==> src/rtl/ucdp_debounce.sv <==
// ucdp_debounce: glitch/bounce filter for a level that is already synchronous to main_clk_i.
// A change on d_i reaches q_o only after d_i has held the new value for thres_i
// consecutive clock edges. A thres_i of 0 behaves like 1.
// Outputs: the filtered level, a one-cycle edge pulse whose polarity is selected by
// edge_type_p, and a busy flag that is high while a candidate change is being qualified.
// Optional build macro UCDP_DEBOUNCE_GLITCHCNT_EN adds a saturating 8-bit glitch counter
// with a synchronous clear.
module ucdp_debounce #(
   parameter int unsigned cntwidth_p  = 8,
   parameter logic        rstval_p    = 1'b0,
   parameter logic [1:0]  edge_type_p = 2'h0
) (
   input  logic                  main_clk_i,
   input  logic                  main_rst_an_i,
   input  logic [cntwidth_p-1:0] thres_i,
   input  logic                  d_i,
`ifdef UCDP_DEBOUNCE_GLITCHCNT_EN
   input  logic                  glitch_clr_i,
   output logic [7:0]            glitch_cnt_o,
`endif
   output logic                  q_o,
   output logic                  edge_o,
   output logic                  busy_o
);

   typedef enum logic {
      STABLE = 1'b0,
      CHECK  = 1'b1
   } state_t;

   // Constant 1, one bit wider than the counter, so the compare cannot wrap.
   localparam logic [cntwidth_p:0] one_c = {{cntwidth_p{1'b0}}, 1'b1};

   state_t                state_r;
   logic [cntwidth_p-1:0] cnt_r;
   logic                  q_r;
   logic                  edge_r;

   logic                  change;
   logic [cntwidth_p:0]   thres_eff;
   logic [cntwidth_p:0]   cnt_inc;
   logic                  edge_match;

   assign change     = d_i ^ q_r;
   assign thres_eff  = (thres_i == '0) ? one_c : {1'b0, thres_i};
   assign cnt_inc    = {1'b0, cnt_r} + one_c;
   // q_r still holds the old level: old 0 means a rising edge, old 1 a falling one.
   assign edge_match = (edge_type_p[0] & ~q_r) | (edge_type_p[1] & q_r);

   // Qualification FSM. The filtered level, the edge pulse and the counter are all registered here.
   always_ff @(posedge main_clk_i or negedge main_rst_an_i) begin
      if (!main_rst_an_i) begin
         state_r <= STABLE;
         cnt_r   <= '0;
         q_r     <= rstval_p;
         edge_r  <= 1'b0;
      end else begin
         edge_r <= 1'b0;
         case (state_r)
            STABLE: begin
               cnt_r <= '0;
               if (change) begin
                  if (thres_eff <= one_c) begin
                     q_r    <= ~q_r;
                     edge_r <= edge_match;
                  end else begin
                     cnt_r   <= one_c[cntwidth_p-1:0];
                     state_r <= CHECK;
                  end
               end
            end
            CHECK: begin
               if (!change) begin
                  // The input fell back before qualifying: drop the candidate change silently.
                  cnt_r   <= '0;
                  state_r <= STABLE;
               end else if (cnt_inc >= thres_eff) begin
                  // Greater-or-equal also covers a threshold lowered below the current count.
                  q_r     <= ~q_r;
                  edge_r  <= edge_match;
                  cnt_r   <= '0;
                  state_r <= STABLE;
               end else begin
                  cnt_r <= cnt_inc[cntwidth_p-1:0];
               end
            end
            default: begin
               cnt_r   <= '0;
               state_r <= STABLE;
            end
         endcase
      end
   end

   assign q_o    = q_r;
   assign edge_o = edge_r;
   assign busy_o = (state_r == CHECK);

`ifdef UCDP_DEBOUNCE_GLITCHCNT_EN
   logic       glitch;
   logic [7:0] glitch_cnt_r;

   assign glitch = (state_r == CHECK) & ~change;

   // Saturating glitch counter. The clear wins, and a glitch in the same cycle is then counted as 1.
   always_ff @(posedge main_clk_i or negedge main_rst_an_i) begin
      if (!main_rst_an_i) begin
         glitch_cnt_r <= 8'h00;
      end else if (glitch_clr_i) begin
         glitch_cnt_r <= glitch ? 8'h01 : 8'h00;
      end else if (glitch && (glitch_cnt_r != 8'hFF)) begin
         glitch_cnt_r <= glitch_cnt_r + 8'h01;
      end
   end

   assign glitch_cnt_o = glitch_cnt_r;
`endif

endmodule

==> config.mk <==
export PLATFORM = asap7
export DESIGN_NAME = ucdp_debounce
export DESIGN_NICKNAME = d
export VERILOG_FILES = /design/src/rtl/ucdp_debounce.sv
export SDC_FILE = /design/constraint.sdc
export NUM_CORES = 1
export LEC_CHECK = 0
export BUFFER_PORTS_ARGS = -buffer_cell BUFx2_ASAP7_75t_R
export CORE_MARGIN = 0.5
export CORE_UTILIZATION = 45
export CORNER = TC
export CTS_CLUSTER_DIAMETER = 25
export DETAILED_ROUTE_END_ITERATION = 16
export HOLD_SLACK_MARGIN = 15.0
export PLACE_DENSITY = 0.78
export SLEW_MARGIN = 25
export SYNTH_ARGS = -nofsm -noshare
export SYNTH_HDL_FRONTEND = slang
export SYNTH_SLANG_ARGS = --single-unit
==> constraint.sdc <==
# times in ps, capacitances in fF
create_clock -name main_clk_i -period 530 [get_ports main_clk_i]
set_input_delay 53 -clock main_clk_i [delete_from_list [all_inputs] [get_ports main_clk_i]]
set_output_delay 53 -clock main_clk_i [all_outputs]
set_load 0.5 [all_outputs]
# Yosys cells after proc, flatten, opt, wreduce, memory -nomap -nowiden
# Cells that the tools add are included.
[op_classes]
add_sub_neg = 1
mul = 0
div_mod_pow = 0
order_cmp = 2
eq_ne = 4
n_shift = 0
muxes = 16
bitwise_logic = 3
reduce_logical = 2
[op_table]
columns = ["cell", "n"]
rows = [
  ["8-bit two-way mux", 3],
  ["8-bit one-hot mux with 2 select lines", 1],
  ["1-bit two-way mux", 10],
  ["8-bit by 1-bit adder with 9-bit output, second input constant", 1],
  ["9-bit by 8-bit >= comparator with 1-bit output", 1],
  ["8-bit by 1-bit less-or-equal comparator with 1-bit output, second input constant", 1],
  ["8-bit zero test", 1],
  ["2-bit by 1-bit inequality test with 1-bit output, second input constant", 2],
  ["2-bit inequality test, second input constant", 2],
  ["1-bit one-hot mux with 2 select lines", 2],
  ["4-bit AND reduction", 1],
  ["1-bit NOT", 2],
  ["1-bit XOR", 1],
]
[word_totals]
regBits = 10
latch_bits = 0
ram_bits = 0
romBits = 0
out_inout_bits = 3
word_cells = 31
mem_count = 0

# Depth between registers and ports, before layout
# Gate-level depths: netlist of the first run.
[depth]
word_depth = 6
ltp_mapped = 12
depth_no_buf = 10

# Least setup slack after synthesis of the first run
# No wires, ideal clock.
[synth_path]
path_kind = "register -> register"
startpoint = "register cnt_r[0]"
endpoint = "register cnt_r[2]"
arrival_ps = 401.9
setup_slack_ps = 107.7
stages_incl_launch_ff = 13
path_buffers = 2
period_less_slack_ps = 422.3
cell_sequence = "DFFASRHQNx1 BUFx6f OR5x1 BUFx6f OR3x2 INVx1 FAx1 INVx1 OA31x2 OA31x2 AOI21x1 OA211x2 AND3x2"
[synth_via]
elab_chain_len = 5
[synth_rtl]
columns = ["element", "line_no", "text"]
rows = [
  ["from (decl)", "35", "logic [cntwidth_p-1:0] cnt_r;"],
  ["from (signal assigned)", "67", "cnt_r <= one_c[cntwidth_p-1:0];"],
  ["from (signal assigned)", "84", "cnt_r <= cnt_inc[cntwidth_p-1:0];"],
  ["8-bit by 1-bit adder with 9-bit output *", "46", "assign cnt_inc = {1'b0, cnt_r} + one_c;"],
  ["9-bit by 8-bit >= comparator with 1-bit output", "77", "end else if (cnt_inc >= thres_eff) begin"],
  ["8-bit two-way mux *", "77", ""],
  ["8-bit two-way mux *", "73", "if (!change) begin"],
  ["8-bit one-hot mux with 2 select lines *", "59", "case (state_r)"],
]
# Every way passes the cells marked *; elsewhere a longest branch is shown, timed or not.
# A chain may end at the register's enable or synchronous reset.

# Worst setup path in the final report of the first run
[layout_path]
startpoint = "register cnt_r[1]"
endpoint = "register cnt_r[6]"
# The elaborated chain is that of the path after synthesis.

==> results, run 1 <==
- The flow ran to the end, and the final reports show no timing, DRC or antenna violations.
- The area inside the core boundary is 26.3 um^2.
- The placed wire-length estimate after detailed placement is 165 um.
- Data on the critical path is required at its endpoint by 552 ps.
- Across the VDD grid, the largest voltage drop is 0.00271 V.
- Global routing used 7.45% of the available tracks across all layers.
- The sequential cell area fraction in the yosys report is 31.3%.
- In this run the worst setup path begins at cnt_r[1].
- The sequential cells in the finished layout cover a total of 3.79 um^2.
- The sink count of the clock tree is 10.
- Setup repair after global routing left no endpoint under its margin.
- The final worst hold slack is 25.9 ps.
- In this run, the combinational gates consume 53.8% of the power.
- Measured along the y axis, the die boundary spans 6.19 um.
- The slowest library cell on the worst path is DFFASRHQNx1_ASAP7_75t_R.
- Setup violations remaining at the end of the flow were counted as 0.
- The first-pass GRT wire length is 340 um.
- Of all cell types, the one taking the most synthesized area is DFFASRHQNx1_ASAP7_75t_R.
- The hold violation count in the final report was 0.
- The fraction of power spent switching nets is 37.8%.
- Walking the worst path, the cells encountered are OR5x1 -> OR3x2 -> INVx1 -> FAx1 -> INVx1 -> OA31x2 -> OA31x2 -> AOI21x1 -> OA211x2 -> AND3x2.
- The critical path endpoint is cnt_r[6].
- The net total in the final layout is 124.
- The kind of launch point of the worst setup path is a flop.
- The count of final max-slew check failures is 0.
- The clock period minus final worst setup slack is 449 ps.
- The repair_antennas step left the layout with diodes totalling 0.
- Adding up every negative setup slack in the final design gives 0 ps.
- For this run, the number of Yosys warnings is 1.
- The total via count in the routed design is 860.
- The routed wirelength normalized by instance count is 1.32 um.
- Buffers inserted during clock tree synthesis total 3.
- The type of destination of the critical path is a flop.
- The cell chosen for the clock root is BUFx2_ASAP7_75t_R.
- The most used flip-flop cell after synthesis is DFFASRHQNx1_ASAP7_75t_R.
- The endpoint identified for the worst register-to-register timing path is cnt_r[6].
- In this run the biggest area consumer among cell types represents 31.3% of the synthesized area.
- Data on the critical path arrives at its endpoint at 471 ps.
- From synthesis to final layout, the design area changed by 19.0%.
- For this design the top-level I/O count stands at 14.
- By startpoint and endpoint, the worst setup path is classified as reg -> reg.
- Global routing used 1.06% of the available M4 tracks.
- The internal power contribution is 52.0 uW.
- The sequential share of power is 30.8%.
- The number of maximum-capacitance constraint violations is 0.
- The startpoint identified for the worst register-to-register timing path is cnt_r[1].
- Sorting the synthesized cells by area gives the leading types as DFFASRHQNx1_ASAP7_75t_R (31%), XNOR2x2_ASAP7_75t_R (6.6%), INVx1_ASAP7_75t_R (5.0%).
- Synthesis inferred 10 register bits.
- The via count of the first global-routing pass is 823.
- The maximum fanout encountered on the critical timing path is 7.
- The clock-pin slew on the worst setup and hold paths is 18 ps.
- The static leakage is 9.68 nW.
- The highest cell delay on the worst timing path is 81 ps.
- For this run, asynchronously set or reset flops after synthesis account for 100%.
- Static timing analysis puts the maximum clock frequency at 2230 MHz.
- Wires add up to 195 um.
- In the final layout, the share of cells above drive strength 1 is 47.3%.
- The power density over the cells is 5790 nW/um^2.
- The number of placement rows is 19.
- The most used routing layer in global routing is M3.
- The initial utilization of the core area, before any placement, comes to 46.1%.
- The path class of the lowest-slack min-delay path is in -> async.
- The footprint of the multi-input gates is 7.19 um^2.
- In this run the remaining antenna-violating nets after routing total 0.
- Entering global routing, the biggest net connects 11 pins.
- The first routing iteration left 12 violations.
- The number of port buffers is 12.
- The pin slew with the least headroom to its limit is 75.1 ps.
- The worst clock skew is 2.33 ps.
- In the global route stage, M2 resource usage came out at 15.2%.
- The worst setup slack for register-to-register paths is 81 ps.
- In this run the number of H-tree levels came out at 1.
- The horizontal extent of the die is 6.19 um.
- The longest clock path from root to sink contains 2 buffers.
- The ratio of final minimum period to clock period is 84.7%.
- Dividing the detail-routed via count by the number of cells gives 5.81.
- Post-CTS timing repair inserted 0 buffers for setup.
- The distinct cell type count after synthesis is 34.
- TritonCTS built the clock tree.
- The share of total power dissipated in the clock network is 15.4%.
- The layout has 148 filler cells.
- The depth of the worst register-to-register path is 10.
- In the routed design, unresolved DRC markers number 0.
- The average cell area after synthesis is 0.138 um^2.
- The later-pin clock latency in the skew report is 39 ps.
- Headroom to the max-slew limit came out at 76.5%.
- Summing every instance area after synthesis gives 12.1 um^2.
- The number of detailed-routing iterations run before antenna repair is 2.
- The weighted congestion reported at the end of routability-driven placement is 0.494.
- The floorplan step defined a die boundary enclosing 38.3 um^2.
- The analysis attributes to net switching a power of 31.6 uW.
- In this run, post-CTS repair resized a total of 0 instances.
- The hold buffer count at CTS is 1.
- Synthesis produced 88 cells.
- The routing usage on M3 is 16.3%.
- The global route total overflow is 0.
## layer usage
layer | wire [um] | part of all wire, %
M2 | 69 | 35
M3 | 108 | 55
M4 | 7 | 3.6
M5 | 9 | 4.6
M6 | 0 | 0
M7 | 0 | 0
## synthesized netlist by cell type (all sizes together), types with 3 or more instances
library cell and n:
AND2 6, AND3 5, AO21 3, BUF 4, DFFASRHQN 10, INV 14, NAND2 3, OA21 6
OA211 3, OAI21 3, OR3 3, OR4 3, XNOR2 5, XOR2 3
## worst max-delay path: cells and delay by family (launching register included)
kind,cells,cell delay [ps]
DFF,1,81
AOI/OAI and AO/OA,4,120
adders and majority gates,1,39
and+or+nand+nor,3,161
buffers and inverters,2,28
## cell usage in the layout (no fill, tap or decap), types with 2 or more instances in the layout
cell type / count
OR4x2_ASAP7_75t_R: 2
OR3x1_ASAP7_75t_R: 2
OA31x2_ASAP7_75t_R: 2
BUFx2_ASAP7_75t_R: 16
DFFASRHQNx1_ASAP7_75t_R: 10
OA211x2_ASAP7_75t_R: 3
NOR3x1_ASAP7_75t_R: 2
XNOR2x2_ASAP7_75t_R: 5
AND2x2_ASAP7_75t_R: 6
OAI21x1_ASAP7_75t_R: 3
XOR2x2_ASAP7_75t_R: 3
AO21x1_ASAP7_75t_R: 3
AND3x1_ASAP7_75t_R: 2
OA21x2_ASAP7_75t_R: 6
AND3x2_ASAP7_75t_R: 3
TIEHIx1_ASAP7_75t_R: 10
NAND2x1_ASAP7_75t_R: 3
INVx1_ASAP7_75t_R: 14
## how the worst min path moves through the flow
stage | from | end | slack (ps) | depth (start not counted)
finish | main_rst_an_i | cnt_r[7] | 26 | 2
global route | main_rst_an_i | cnt_r[7] | 25 | 2
CTS | main_rst_an_i | cnt_r[7] | 26 | 2
detailed placement | main_rst_an_i | cnt_r[3] | 56 | 1
global placement | main_rst_an_i | cnt_r[3] | 56 | 1
floorplan | main_rst_an_i | busy_o | 32 | 0
## sequential cells by signal, indices dropped and copies added (netlist names)
signal and cells:
cnt_r 8, busy_o 1, q_o 1
## layout make-up
| cell class | count | area share, % |
|---|---|---|
| Multi-Input combinational cell | 58 | 49.8 |
| Sequential cell | 10 | 26.3 |
| Tap cell | 38 | 7.68 |
| Timing Repair Buffer | 14 | 7.17 |
| Inverter | 14 | 4.24 |
| Tie cell | 11 | 3.33 |
| Clock buffer | 3 | 1.52 |
## power groups by stage
stage	Clock [mW]	Combinational, mW	Sequential (mW)
after CTS	0.0131	0.0451	0.0258
final	0.0129	0.0450	0.0258
after floorplan	0	0.0389	0.0254
after detailed placement	0	0.0448	0.0262
after global placement	0	0.0445	0.0262
after global routing	0.0138	0.0472	0.0261
## cell families after synthesis
kind of cell	synth area share (%)
fa+ha+maj	1.68
xor+xnor	10.6
simple gates	19.8
buf+inv	8.77
compound gates	27.2
other cells	0.721
flops	31.3
## stage by stage
step	std cells	area [um^2]	worst slack [ps]	utilization [%]	power [mW]
floorplan	97	12.5	108	-	0.0643
global placement	144	14.1	89.3	53.7	0.0707
detailed placement	144	14.1	83.6	53.7	0.0711
CTS	148	14.4	82.2	54.8	0.0840
global route	148	14.4	68.2	54.8	0.0872
finish	148	14.4	80.9	54.8	0.0836
(Power assumes the default switching activity.)
==> run 2, diff against run 1 <==
Clock period 530 ps to 458 ps, I/O delays scaled along.
==> results, run 2 (same netlist as run 1, synthesis figures left out) <==
- The worst endpoint required time is 481 ps (was 552 ps).
- The arrival time of data at the critical path endpoint was 439 ps (was 471 ps).
- The highest ir drop seen on vdd is 0.00351 V (was 0.00271 V).
- The static leakage is 10.1 nW (was 9.68 nW).
- The I/O pin count is 14 (unchanged).
- The number of maximum-capacitance constraint violations was 0 (unchanged).
- The final count of negative-setup-slack endpoints is 0 (unchanged).
- The clock-pin slew on the worst setup and hold paths came to 20 ps (was 18 ps).
- The horizontal extent of the die is 6.19 um (unchanged).
- The routed wirelength normalized by instance count came to 1.31 um (was 1.32 um).
- The clock period minus final worst setup slack came to 416 ps (was 449 ps).
- The type of destination of the critical path was a flop (unchanged).
- The sink count of the clock tree came to 10 (unchanged).
- The register name with the most flops is cnt_r (unchanged).
- The count of final max-slew check failures was 0 (unchanged).
- The die outline area is 38.3 um^2 (unchanged).
- The final worst hold slack is 15.7 ps (was 25.9 ps).
- The CTS tree is done (unchanged).
- The initial standard-cell utilization of the core was 46.1% (unchanged).
- The end of the worst register-to-register path was cnt_r[6] (unchanged).
- The die outline height is 6.19 um (unchanged).
- The later-pin clock latency in the skew report is 40 ps (was 39 ps).
- The quantity of gates resized following cts is 0 (unchanged).
- The pin count of the biggest net entering global routing is 11 (unchanged).
- The remaining max-slew budget at the tightest pin is 77.1% (was 76.5%).
- The wire length after detailed routing came to 197 um (was 195 um).
- The kind of launch point of the worst setup path is a flop (unchanged).
- Setup repair after global routing missed its margin: no (unchanged).
- The ratio of final minimum period to clock period was 90.9% (was 84.7%).
- The count of buffers added by post-CTS timing repair for setup is 0 (unchanged).
- The number of vias per cell is 5.66 (was 5.81).
- The worst clock skew is 2.75 ps (was 2.33 ps).
- The buffer levels on the longest clock path is 2 (unchanged).
- The number of CTS-inserted buffers was 3 (unchanged).
- The number of flip-flops under the largest register name was 8 (unchanged).
- The total via count in the routed design was 849 (was 860).
- Crit path cell chain: OR5x1 -> OR3x2 -> INVx1 -> FAx1 -> INVx1 -> OA31x2 -> OA31x2 -> AOI21x1 -> OA211x2 -> AND3x2 (unchanged).
- The worst setup slack for register-to-register paths is 42 ps (was 81 ps).
- The global-route usage over all layers came to 7.52% (was 7.45%).
- The M3 wire length is 112 um (was 108 um).
- The number of buffers and inverters on the critical path was 2 (unchanged).
- Most frequent cells in the layout: BUFx2_ASAP7_75t_R (16), INVx1_ASAP7_75t_R (14), DFFASRHQNx1_ASAP7_75t_R (10), TIEHIx1_ASAP7_75t_R (10) (unchanged).
- The first-pass GRT wire length is 327 um (was 340 um).
- The post-detailed-route DRC marker count came to 0 (unchanged).
- The area inside the core boundary is 26.3 um^2 (unchanged).
- The net total in the final layout is 126 (was 124).
- The highest cell delay on the worst timing path came to 79 ps (was 81 ps).
- The depth of the worst register-to-register path is 10 (unchanged).
- The placed wire-length estimate after detailed placement is 163 um (was 165 um).
- The maximum level of the CTS H-tree is 1 (unchanged).
- The via count of the first global-routing pass is 852 (was 823).
- The pin slew with the least headroom to its limit is 73.2 ps (was 75.1 ps).
- The worst slack at placement is 42.9 ps (was 83.6 ps).
- The maximum fanout encountered on the critical timing path is 7 (unchanged).
- The leading cell type in the layout, fill and taps excluded was BUFx2_ASAP7_75t_R (unchanged).
- The maximum frequency from static timing analysis is 2400 MHz (was 2230 MHz).
- The weighted congestion reported at the end of routability-driven placement was 0.523 (was 0.494).
- The number of detailed-routing iterations run before antenna repair is 4 (was 2).
- The post-place instance area is 14.3 um^2 (was 14.1 um^2).
- The share of cells above drive strength 1 is 48.2% (was 47.3%).
- The post-detailed-route count of antenna-violating nets came to 0 (unchanged).
- The kind of critical path is reg -> reg (unchanged).
- The aggregate negative setup slack is 0 ps (unchanged).
- The number of diodes is 0 (unchanged).
- Result of the run: completed (unchanged).
- The hold violation count in the final report is 0 (unchanged).
- The power density over the cells came to 6780 nW/um^2 (was 5790 nW/um^2).
- The amount of wire on M4 after detailed routing came to 10 um (was 7 um).
- The global route total overflow is 0 (unchanged).
- The post-route worst setup slack is 41.7 ps (was 80.9 ps).
- The total power came to 99.1 uW (was 83.6 uW).
- The launch instance of the worst register-to-register path is cnt_r[3] (was cnt_r[1]).
- The length of routed wiring on M2 is 64 um (was 69 um).
- The DRC violation total after the first TritonRoute iteration came to 9 (was 12).
- The slowest library cell on the worst path is DFFASRHQNx1_ASAP7_75t_R (unchanged).
- The cell chosen for the clock root is BUFx2_ASAP7_75t_R (unchanged).
- The signed area change from the synthesized netlist to the final layout is 20.4% (was 19.0%).
- The number of port buffers was 12 (unchanged).
- The family with the most delay on the worst path was simple AND/OR/NAND/NOR gates (unchanged).
- The hold buffer count at CTS is 1 (unchanged).
- The number of placement rows is 19 (unchanged).
- The final instance area came to 14.6 um^2 (was 14.4 um^2).
- The path class of the lowest-slack min-delay path was in -> async (unchanged).
## run 2: area by class of cell
class,instances,area [um^2]
clock buffer,3,0.219
inverter,14,0.612
tie,11,0.481
timing repair buffer,16,1.21
fill,150,11.7
sequential,10,3.79
tap,38,1.11
multi-input combinational,58,7.19
## run 2: worst max-delay path by stage
stage	startpoint	end	slack [ps]	cells past startpoint
final	cnt_r[3]	cnt_r[6]	42	10
after floorplan	cnt_r[0]	cnt_r[2]	36	12
after global routing	cnt_r[3]	cnt_r[6]	28	10
after global placement	cnt_r[3]	cnt_r[6]	49	10
after detailed placement	cnt_r[3]	cnt_r[6]	43	10
after CTS	cnt_r[3]	cnt_r[6]	41	10
## run 2: routing by layer
layer | up-vias | share of wire, % | global-route usage (%)
M6 | 0 | 0 | 0
M4 | 14 | 5.1 | 1.64
M1 | 341 | - | -
M3 | 33 | 57 | 17.2
M2 | 461 | 32 | 13.6
M5 | 0 | 5.1 | 4.10
M7 | - | 0 | 0
## run 2: stage by stage
stage          instances  utilization (%)
3_5_place_dp         146             54.4
2_1_floorplan         97                -
4_1_cts              150             55.5
5_1_grt              150             55.5
3_3_place_gp         146             54.4
6_report             150             55.5
## run 2: worst reg2reg max path, stage delays in order, from the launching register on
cell                     delay [ps]
DFFASRHQNx1_ASAP7_75t_R          79
OR5x1_ASAP7_75t_R                55
OR3x2_ASAP7_75t_R                44
INVx1_ASAP7_75t_R                17
FAx1_ASAP7_75t_R                 39
INVx1_ASAP7_75t_R                12
OA31x2_ASAP7_75t_R               30
OA31x2_ASAP7_75t_R               34
AOI21x1_ASAP7_75t_R              17
OA211x2_ASAP7_75t_R              40
AND3x2_ASAP7_75t_R               32
## run 2: report_power, final
part | internal [mW] | switching (mW) | total [mW]
Combinational | 0.0294 | 0.0253 | 0.0547
Clock | 0.00675 | 0.00900 | 0.0158
Sequential | 0.0249 | 0.00368 | 0.0286
Total | 0.0611 | 0.0380 | 0.0991
==> run 3, diff against run 2 <==
Settings changed: CORE_ASPECT_RATIO from default to 0.9.
==> results, run 3 (same netlist as run 1, synthesis figures left out) <==
- The later-pin clock latency in the skew report is 40 ps (about the same).
- The hold violation count in the final report is 0 (unchanged).
- The fraction of power spent switching nets is 36.8% (was 38.3%).
- The number of diodes was 0 (unchanged).
- The quantity of gates resized following cts is 0 (unchanged).
- The register area was 3.79 um^2 (unchanged).
- Most frequent cells in the layout: BUFx2_ASAP7_75t_R (16), INVx1_ASAP7_75t_R (14), DFFASRHQNx1_ASAP7_75t_R (10), TIEHIx1_ASAP7_75t_R (10) (unchanged).
- The horizontal extent of the die is 6.47 um (was 6.19 um).
- The count of buffers added by post-CTS timing repair for setup is 0 (unchanged).
- The highest ir drop seen on vdd is 0.00319 V (was 0.00351 V).
- The number of vias per cell is 6.03 (was 5.66).
- The remaining max-slew budget at the tightest pin was 83.1% (was 77.1%).
- The leading cell type in the layout, fill and taps excluded is BUFx2_ASAP7_75t_R (unchanged).
- The global route total overflow is 0 (unchanged).
- The global-route usage over all layers is 7.30% (was 7.52%).
- The number of placement rows was 18 (was 19).
- The post-detailed-route DRC marker count is 0 (unchanged).
- The ratio of final minimum period to clock period is 91.2% (was 90.9%).
- The number of CTS-inserted buffers is 3 (unchanged).
- The buffer levels on the longest clock path is 2 (unchanged).
- Result of the run: completed (unchanged).
- The final count of negative-setup-slack endpoints is 0 (unchanged).
- The kind of critical path is reg -> reg (unchanged).
- The worst endpoint required time is 480 ps (was 481 ps).
- The DRC violation total after the first TritonRoute iteration was 36 (was 9).
- The number of detailed-routing iterations run before antenna repair was 4 (unchanged).
- The internal power contribution is 68.3 uW (was 61.1 uW).
- The routed wirelength normalized by instance count is 1.35 um (was 1.31 um).
- The part of the power in combinational logic was 51.9% (was 55.2%).
- The count of final max-slew check failures is 0 (unchanged).
- The first-pass GRT wire length came to 345 um (was 327 um).
- The non-filler instance count after layout came to 150 (unchanged).
- The post-route worst setup slack is 40.4 ps (was 41.7 ps).
- The kind of launch point of the worst setup path is a flop (unchanged).
- The total power is 108 uW (was 99.1 uW).
- Setup repair after global routing missed its margin: no (unchanged).
- The worst slack at placement came to 44.2 ps (was 42.9 ps).
- The final instance area is 14.8 um^2 (was 14.6 um^2).
- The number of flip-flops under the largest register name is 8 (unchanged).
- The weighted congestion reported at the end of routability-driven placement is 0.569 (was 0.523).
- The final worst hold slack came to 15.6 ps (was 15.7 ps).
- The worst clock skew came to 2.97 ps (was 2.75 ps).
- The clock period minus final worst setup slack is 418 ps (was 416 ps).
- The maximum level of the CTS H-tree is 1 (unchanged).
- The total via count in the routed design is 904 (was 849).
- The wire length after detailed routing is 203 um (was 197 um).
- The path class of the lowest-slack min-delay path is in -> async (unchanged).
- The share of cells above drive strength 1 is 49.1% (was 48.2%).
- The sequential share of power is 26.5% (was 28.9%).
- The number of maximum-capacitance constraint violations is 0 (unchanged).
- The net total in the final layout is 127 (was 126).
- The reported net switching power is 39.7 uW (was 38.0 uW).
- The hold buffer count at CTS was 1 (unchanged).
- The sink count of the clock tree came to 10 (unchanged).
- The die outline height is 5.93 um (was 6.19 um).
- The type of destination of the critical path is a flop (unchanged).
- The post-detailed-route count of antenna-violating nets is 0 (unchanged).
- The cell chosen for the clock root is BUFx2_ASAP7_75t_R (unchanged).
- The register name with the most flops is cnt_r (unchanged).
- The number of port buffers is 12 (unchanged).
- The maximum fanout encountered on the critical timing path was 7 (unchanged).
- The clock group share of total power was 21.6% (was 15.9%).
- The die outline area is 38.3 um^2 (about the same).
- The initial standard-cell utilization of the core came to 46.2% (was 46.1%).
- The power density over the cells was 7290 nW/um^2 (was 6780 nW/um^2).
- The maximum frequency from static timing analysis is 2390 MHz (was 2400 MHz).
- The pin slew with the least headroom to its limit is 54.1 ps (was 73.2 ps).
- The CTS tree was done (unchanged).
- The placed wire-length estimate after detailed placement is 163 um (about the same).
- The area inside the core boundary is 26.2 um^2 (was 26.3 um^2).
- The filler cell count is 161 (was 150).
- The signed area change from the synthesized netlist to the final layout is 22.1% (was 20.4%).
- The arrival time of data at the critical path endpoint came to 440 ps (was 439 ps).
- The number of placed cells counting well taps is 145 (was 146).
- The worst setup slack for register-to-register paths came to 40 ps (was 42 ps).
- The footprint of the multi-input gates is 7.19 um^2 (unchanged).
- The clock-pin slew on the worst setup and hold paths is 21 ps (was 20 ps).
- The I/O pin count is 14 (unchanged).
- The post-place instance area is 14.3 um^2 (about the same).
- The static leakage is 10.5 nW (was 10.1 nW).
- The aggregate negative setup slack is 0 ps (unchanged).
- The post-route core utilization is 56.4% (was 55.5%).
- The pin count of the biggest net entering global routing is 11 (unchanged).
- The via count of the first global-routing pass is 863 (was 852).
## run 3: worst paths after layout
check	startpoint	end	cells after the start
worst max register to register	cnt_r[3]	cnt_r[6]	10
worst max-delay path	cnt_r[3]	cnt_r[6]	10
worst min-delay path	main_rst_an_i	cnt_r[3]	2
max in group asynchronous	main_rst_an_i	cnt_r[6]	2
min in group main_clk_i	d_i	q_o	2
worst min register to register	q_o	q_o	2
## run 3: metal layers
layer,wire (um),global-route usage [%],vias up
M4,19,3.30,13
M1,-,-,344
M7,0,0,-
M6,0,0,0
M5,6,2.06,0
M3,104,15.1,52
M2,72,15.3,495
## run 3: cell type report
class / count / area share, %
clock buffers: 4 / 2.66
inverters: 14 / 4.13
multi-input cells: 58 / 48.5
flip-flops and latches: 10 / 25.6
well taps: 36 / 7.09
tie cells: 11 / 3.25
repair buffers: 17 / 8.76
## run 3: power by group through the flow
stage	Clock [mW]	Combinational [mW]	Sequential [mW]
2_1_floorplan	0	0.0451	0.0294
3_3_place_gp	0	0.0548	0.0292
3_5_place_dp	0	0.0553	0.0290
4_1_cts	0.0236	0.0559	0.0286
5_1_grt	0.0245	0.0585	0.0290
6_report	0.0233	0.0561	0.0287
## run 3: critical path, stage by stage, from the launching register on
cell and delay (ps):
DFFASRHQNx1_ASAP7_75t_R 79, OR5x1_ASAP7_75t_R 54, OR3x2_ASAP7_75t_R 44, INVx1_ASAP7_75t_R 16, FAx1_ASAP7_75t_R 40, INVx1_ASAP7_75t_R 11, OA31x2_ASAP7_75t_R 29, OA31x2_ASAP7_75t_R 34
AOI21x1_ASAP7_75t_R 17, OA211x2_ASAP7_75t_R 41, AND3x2_ASAP7_75t_R 32
